[src/rtl/row_selector.sv]
// Row scan responder: walks the column mux across one row, settles, votes
// three synchronized sensor samples per column and publishes the row word.
module row_selector #(
    parameter int unsigned NUM_COLUMNS   = 8,
    parameter int unsigned SEL_WIDTH     = 3,
    parameter int unsigned SETTLE_CYCLES = 256
) (
    input  logic                   clk,
    input  logic                   reset,
    input  logic                   startSelector,
    input  logic                   sensorBit,
    output logic [SEL_WIDTH-1:0]   columnSelect,
    output logic                   sensorEnable,
    output logic                   busy,
    output logic [NUM_COLUMNS-1:0] rowData,
    output logic                   rowValid,
    output logic                   selectorComplete
);

    localparam int unsigned CNT_WIDTH = (SETTLE_CYCLES > 1) ? $clog2(SETTLE_CYCLES) : 1;
    localparam logic [SEL_WIDTH-1:0] LAST_COL    = SEL_WIDTH'(NUM_COLUMNS - 1);
    localparam logic [CNT_WIDTH-1:0] LAST_SETTLE = CNT_WIDTH'(SETTLE_CYCLES - 1);

    typedef enum logic [2:0] {
        IDLE   = 3'd0,
        SELECT = 3'd1,
        SAMPLE = 3'd2,
        STORE  = 3'd3,
        DONE   = 3'd4
    } state_t;

    state_t                 state_q, state_d;
    logic [SEL_WIDTH-1:0]   column_q, column_d;
    logic [CNT_WIDTH-1:0]   settle_q, settle_d;
    logic [1:0]             idx_q, idx_d;
    logic [2:0]             samples_q, samples_d;
    logic [NUM_COLUMNS-1:0] shadow_q, shadow_d;
    logic [NUM_COLUMNS-1:0] row_d;
    logic [1:0]             sync_q;
    logic                   vote;
    logic                   scanning_d;
    logic                   busy_d;
    logic                   done_d;
    logic [SEL_WIDTH-1:0]   column_sel_d;

    // Two-flop synchronizer for the asynchronous sensor output
    always_ff @(posedge clk) begin
        if (reset) begin
            sync_q <= '0;
        end else begin
            sync_q <= {sync_q[0], sensorBit};
        end
    end

    assign vote = (samples_q[0] & samples_q[1]) |
                  (samples_q[0] & samples_q[2]) |
                  (samples_q[1] & samples_q[2]);

    // Next-state, datapath and next-output decode
    always_comb begin
        state_d      = state_q;
        column_d     = column_q;
        settle_d     = settle_q;
        idx_d        = idx_q;
        samples_d    = samples_q;
        shadow_d     = shadow_q;
        row_d        = rowData;

        unique case (state_q)
            IDLE: begin
                if (startSelector) begin
                    state_d  = SELECT;
                    column_d = '0;
                    settle_d = '0;
                    shadow_d = '0;
                end
            end
            SELECT: begin
                if (settle_q == LAST_SETTLE) begin
                    state_d = SAMPLE;
                    idx_d   = 2'd0;
                end else begin
                    settle_d = settle_q + CNT_WIDTH'(1);
                end
            end
            SAMPLE: begin
                case (idx_q)
                    2'd0:    samples_d[0] = sync_q[1];
                    2'd1:    samples_d[1] = sync_q[1];
                    default: samples_d[2] = sync_q[1];
                endcase
                if (idx_q == 2'd2) begin
                    state_d = STORE;
                end else begin
                    idx_d = idx_q + 2'd1;
                end
            end
            STORE: begin
                shadow_d[column_q] = vote;
                if (column_q == LAST_COL) begin
                    state_d = DONE;
                    // Publish together with the final column so rowData is valid with rowValid
                    row_d   = shadow_d;
                end else begin
                    state_d  = SELECT;
                    column_d = column_q + SEL_WIDTH'(1);
                    settle_d = '0;
                end
            end
            DONE: begin
                state_d = IDLE;
            end
            default: begin
                state_d = IDLE;
            end
        endcase

        scanning_d   = (state_d == SELECT) || (state_d == SAMPLE) || (state_d == STORE);
        busy_d       = (state_d != IDLE);
        done_d       = (state_d == DONE);
        column_sel_d = scanning_d ? column_d : '0;
    end

    // State, datapath and registered outputs
    always_ff @(posedge clk) begin
        if (reset) begin
            state_q          <= IDLE;
            column_q         <= '0;
            settle_q         <= '0;
            idx_q            <= '0;
            samples_q        <= '0;
            shadow_q         <= '0;
            rowData          <= '0;
            columnSelect     <= '0;
            sensorEnable     <= 1'b0;
            busy             <= 1'b0;
            rowValid         <= 1'b0;
            selectorComplete <= 1'b0;
        end else begin
            state_q          <= state_d;
            column_q         <= column_d;
            settle_q         <= settle_d;
            idx_q            <= idx_d;
            samples_q        <= samples_d;
            shadow_q         <= shadow_d;
            rowData          <= row_d;
            columnSelect     <= column_sel_d;
            sensorEnable     <= scanning_d;
            busy             <= busy_d;
            rowValid         <= done_d;
            selectorComplete <= done_d;
        end
    end

endmodule

[config.mk]
export PLATFORM = ihp-sg13g2
export DESIGN_NAME = row_selector
export DESIGN_NICKNAME = d
export VERILOG_FILES = /design/src/rtl/row_selector.sv
export SDC_FILE = /design/constraint.sdc
export NUM_CORES = 1
export LEC_CHECK = 0
export BUFFER_PORTS_ARGS = -buffer_cell sg13g2_buf_2
export CAP_MARGIN = 20
export CORE_MARGIN = 24
export CORE_UTILIZATION = 45
export DETAILED_ROUTE_END_ITERATION = 7
export PLACE_DENSITY = 0.65
export SETUP_SLACK_MARGIN = 0.2
export SKIP_LAST_GASP = 1
export SLEW_MARGIN = 0
export SYNTH_ARGS = -nofsm -noshare
export SYNTH_HDL_FRONTEND = slang
export SYNTH_SLANG_ARGS = --single-unit
[constraint.sdc]
create_clock -name clk -period 2.45 [get_ports clk]
set_input_delay 0.245 -clock clk [delete_from_list [all_inputs] [get_ports clk]]
set_output_delay 0.245 -clock clk [all_outputs]
set_load 0.05 [all_outputs]
==> run_results.csv <==
group,metric,value,unit
status,status,"completed",
worst_setup_path,r2r-end,"settle_q[2]",
clock_network,htree_num_levels,3,
worst_setup_path,cp_cell_sequence,"and4_1 > nand3_1 > a221oi_1 > a22oi_1 > nor2_1",
synthesis,synthTopCellsByArea,"dfrbpq_1, a21oi_1, nand2_1",
min_path,hold_depth,2,
sta,drv_slew,0,
clock_network,holdBufCountCts,0,
floorplanning,ios,19,
pwr,power_density,300,nW/um2
clock_network,clockBufferDepth,2,
clock_network,cts_resized,0,
floorplanning,row_count,23,
drt,drt_pass1_iterations,4,
worst_setup_path,critPathRequiredTime,2.55,ns
sta,slew_headroom,78.5,%
drt,wire_per_inst,19.6,um
synthesis,synth-seq-area-share,55.6,%
pwr,p_leak,233,nW
drt,postRouteAntennaNets,0,
cells_and_area,syn_to_final_growth,16.2,%
floorplanning,fp.dieH,138,um
global_routing,antenna_found_initial,0,
sta,holdWs,0.165,ns
min_path,hp-class,"in2reg",
sta,tns,0,ns
global_routing,grt_max_degree,9,
sta,skew,0.00618,ns
worst_setup_path,start_kind,"flop",
place,dp_hpwl,4.26,mm
worst_setup_path,reg2reg_slack,1.07,ns
floorplanning,start_util,46.6,%
synthesis,syn-cell-area,3610,um2
synthesis,ys_types,31,
sta,drv_fanout,0,
clock_network,clock-sinks,41,
sta,worst_slack,1.07,ns
sta,period_share,56.3,%
synthesis,synthCells,215,
floorplanning,dieArea,18900,um2
drt,drtIter0Drc,97,
clock_network,path_clk_slew,0.05,ns
min_path,hold_end,"sensorEnable",
drt,routed_wirelength,5.61,mm
cells_and_area,stdcell_count,287,
clock_network,clk_latency,0.23,ns
floorplanning,die-width,138,um
cells_and_area,diodes,0,
min_path,hp-start,"reset",
worst_setup_path,max_stage_delay,0.48,ns
cells_and_area,nets,286,
global_routing,grt-ovfl-total,0,
clock_network,cts_setup_buffers,0,
synthesis,synthSimpleGateAreaFrac,25.4,%
worst_setup_path,crit_type,"reg2reg",
place,place_inst,271,
synthesis,yosys_register_bits,41,
synthesis,synth_compound_area_share,13.7,%
drt,drc,0,
worst_setup_path,rr_worst_depth,5,
sta,fmax,725,MHz
drt,route.detailed.vias_per_inst,5.45,
floorplanning,core-area,7760,um2
sta,hold_viol,0,
drt,routed-via-count,1564,
sta,tightest_slew,0.538,ns
synthesis,synth_top_area_share,55.6,%
floorplanning,n_tap_cell,0,
worst_setup_path,crit_arrival,1.48,ns
worst_setup_path,critPathSlowestCell,"a221oi_1",
place,pre_cts_ws,1.06,ns
cells_and_area,mostFrequentLayoutCells,"dfrbpq_1, tiehi, a21oi_1",
synthesis,yosys_warnings,1,
synthesis,synth_top_area_cell,"dfrbpq_1",
worst_setup_path,rr_startpoint,"settle_q[3]",
run,max-cap-violations,0,
cells_and_area,drive_gt1_share,12.2,%
clock_network,tritoncts,"done",
sta,finalSetupViolCount,0,
place,port_buffers,18,
sta,finalCriticalPeriod,1.38,ns
synthesis,synthMuxAreaShare,1.00,%
clock_network,cts_root_buffer,"buf_4",
pwr,ir_drop,6850,uV
pwr,power,0.00126,W
global_routing,grt_pass1_vias,1631,
sta,rsz0062_at_grt,"false",
place,routabilityCongestion,0.492,
worst_setup_path,startpoint,"settle_q[3]",
synthesis,synth_comb_area_leader,"simple AND/OR/NAND/NOR gates",
global_routing,grt_usage,4.44,%
synthesis,syn_avg_cell_area,16.8,um2
clock_network,numCtsBuffers,9,
synthesis,ys.flop_type,"dfrbpq_1",
global_routing,grt_pass1_wl,9.48,mm
worst_setup_path,worstSetupEndpointType,"flop",
synthesis,synth-xor-area-share,0.402,%
worst_setup_path,cp_max_fo,8,
area by class of cell:
type                    count  area (um2)
fillers                   456        3560
flip-flops and latches     41        2010
multi-input cells         156        1460
tie cells                  41         298
repair buffers             28         236
clock buffers               9         131
clock inverters             7        38.1
inverters                   5        27.2
Yosys cell counts, types with 4 or more instances:
| cell | count |
|---|---|
| nor2b_1 | 11 |
| and2_1 | 8 |
| inv_1 | 5 |
| nand2b_1 | 6 |
| nand3_1 | 4 |
| nand2_1 | 26 |
| o21ai_1 | 17 |
| nand3b_1 | 4 |
| nor2_1 | 22 |
| dfrbpq_1 | 41 |
| nor3_1 | 5 |
| buf_2 | 4 |
| a21oi_1 | 29 |
| buf_1 | 6 |
worst max-delay path, delay by kind of cell, from the launching register on:
family,cells,cell delay (ns)
AO/OA/AOI/OAI,2,0.66
flip-flops,1,0.22
AND/OR/NAND/NOR,3,0.38
power breakdown:
group	switching, W	total, W	internal (W)
clock network	0.000157	0.000301	0.000143
registers	0.00000275	0.000914	0.000911
logic	0.0000343	0.0000473	0.0000130
how the worst max path moves through the flow:
stage,to,slack [ns],depth (start not counted)
after detailed placement,rowData[3],1.06,6
after floorplan,settle_q[1],1.34,7
after global routing,rowData[3],0.89,6
final,settle_q[2],1.07,5
after CTS,rowData[3],1.05,6
after global placement,rowData[3],1.09,6
sequential cells by signal (all words and copies together) (netlist names):
register / flops
rowData: 8
settle_q: 8
shadow_q: 7
columnSelect: 3
column_q: 3
samples_q: 3
idx_q: 2
state_q: 2
sync_q: 2
busy: 1
selectorComplete: 1
sensorEnable: 1
logic make-up (layout without fill, tap and decap cells):
logic type | after synthesis | in the layout
AOI/OAI and AO/OA | 52 | 52
xor gates and xnor gates | 1 | 1
buffers and inverters | 17 | 49
DFF | 41 | 41
muxes | 2 | 2
other | 1 | 41
and+or+nand+nor | 101 | 101
metrics by stage:
step           util, %  area, um2
2_1_floorplan        -       3900
3_3_place_gp      51.9       4030
3_5_place_dp      51.9       4030
4_1_cts           54.1       4200
5_1_grt           54.1       4200
6_report          54.1       4200
layer usage:
| layer | global-route usage (%) | routed length (um) | vias up |
|---|---|---|---|
| Metal1 | - | - | 860 |
| Metal2 | 10.9 | 2900 | 684 |
| Metal5 | 0 | 0 | - |
| Metal4 | 0 | 85 | 0 |
| Metal3 | 7.23 | 2630 | 20 |
Note: power is estimated with default switching activity, not from simulation.
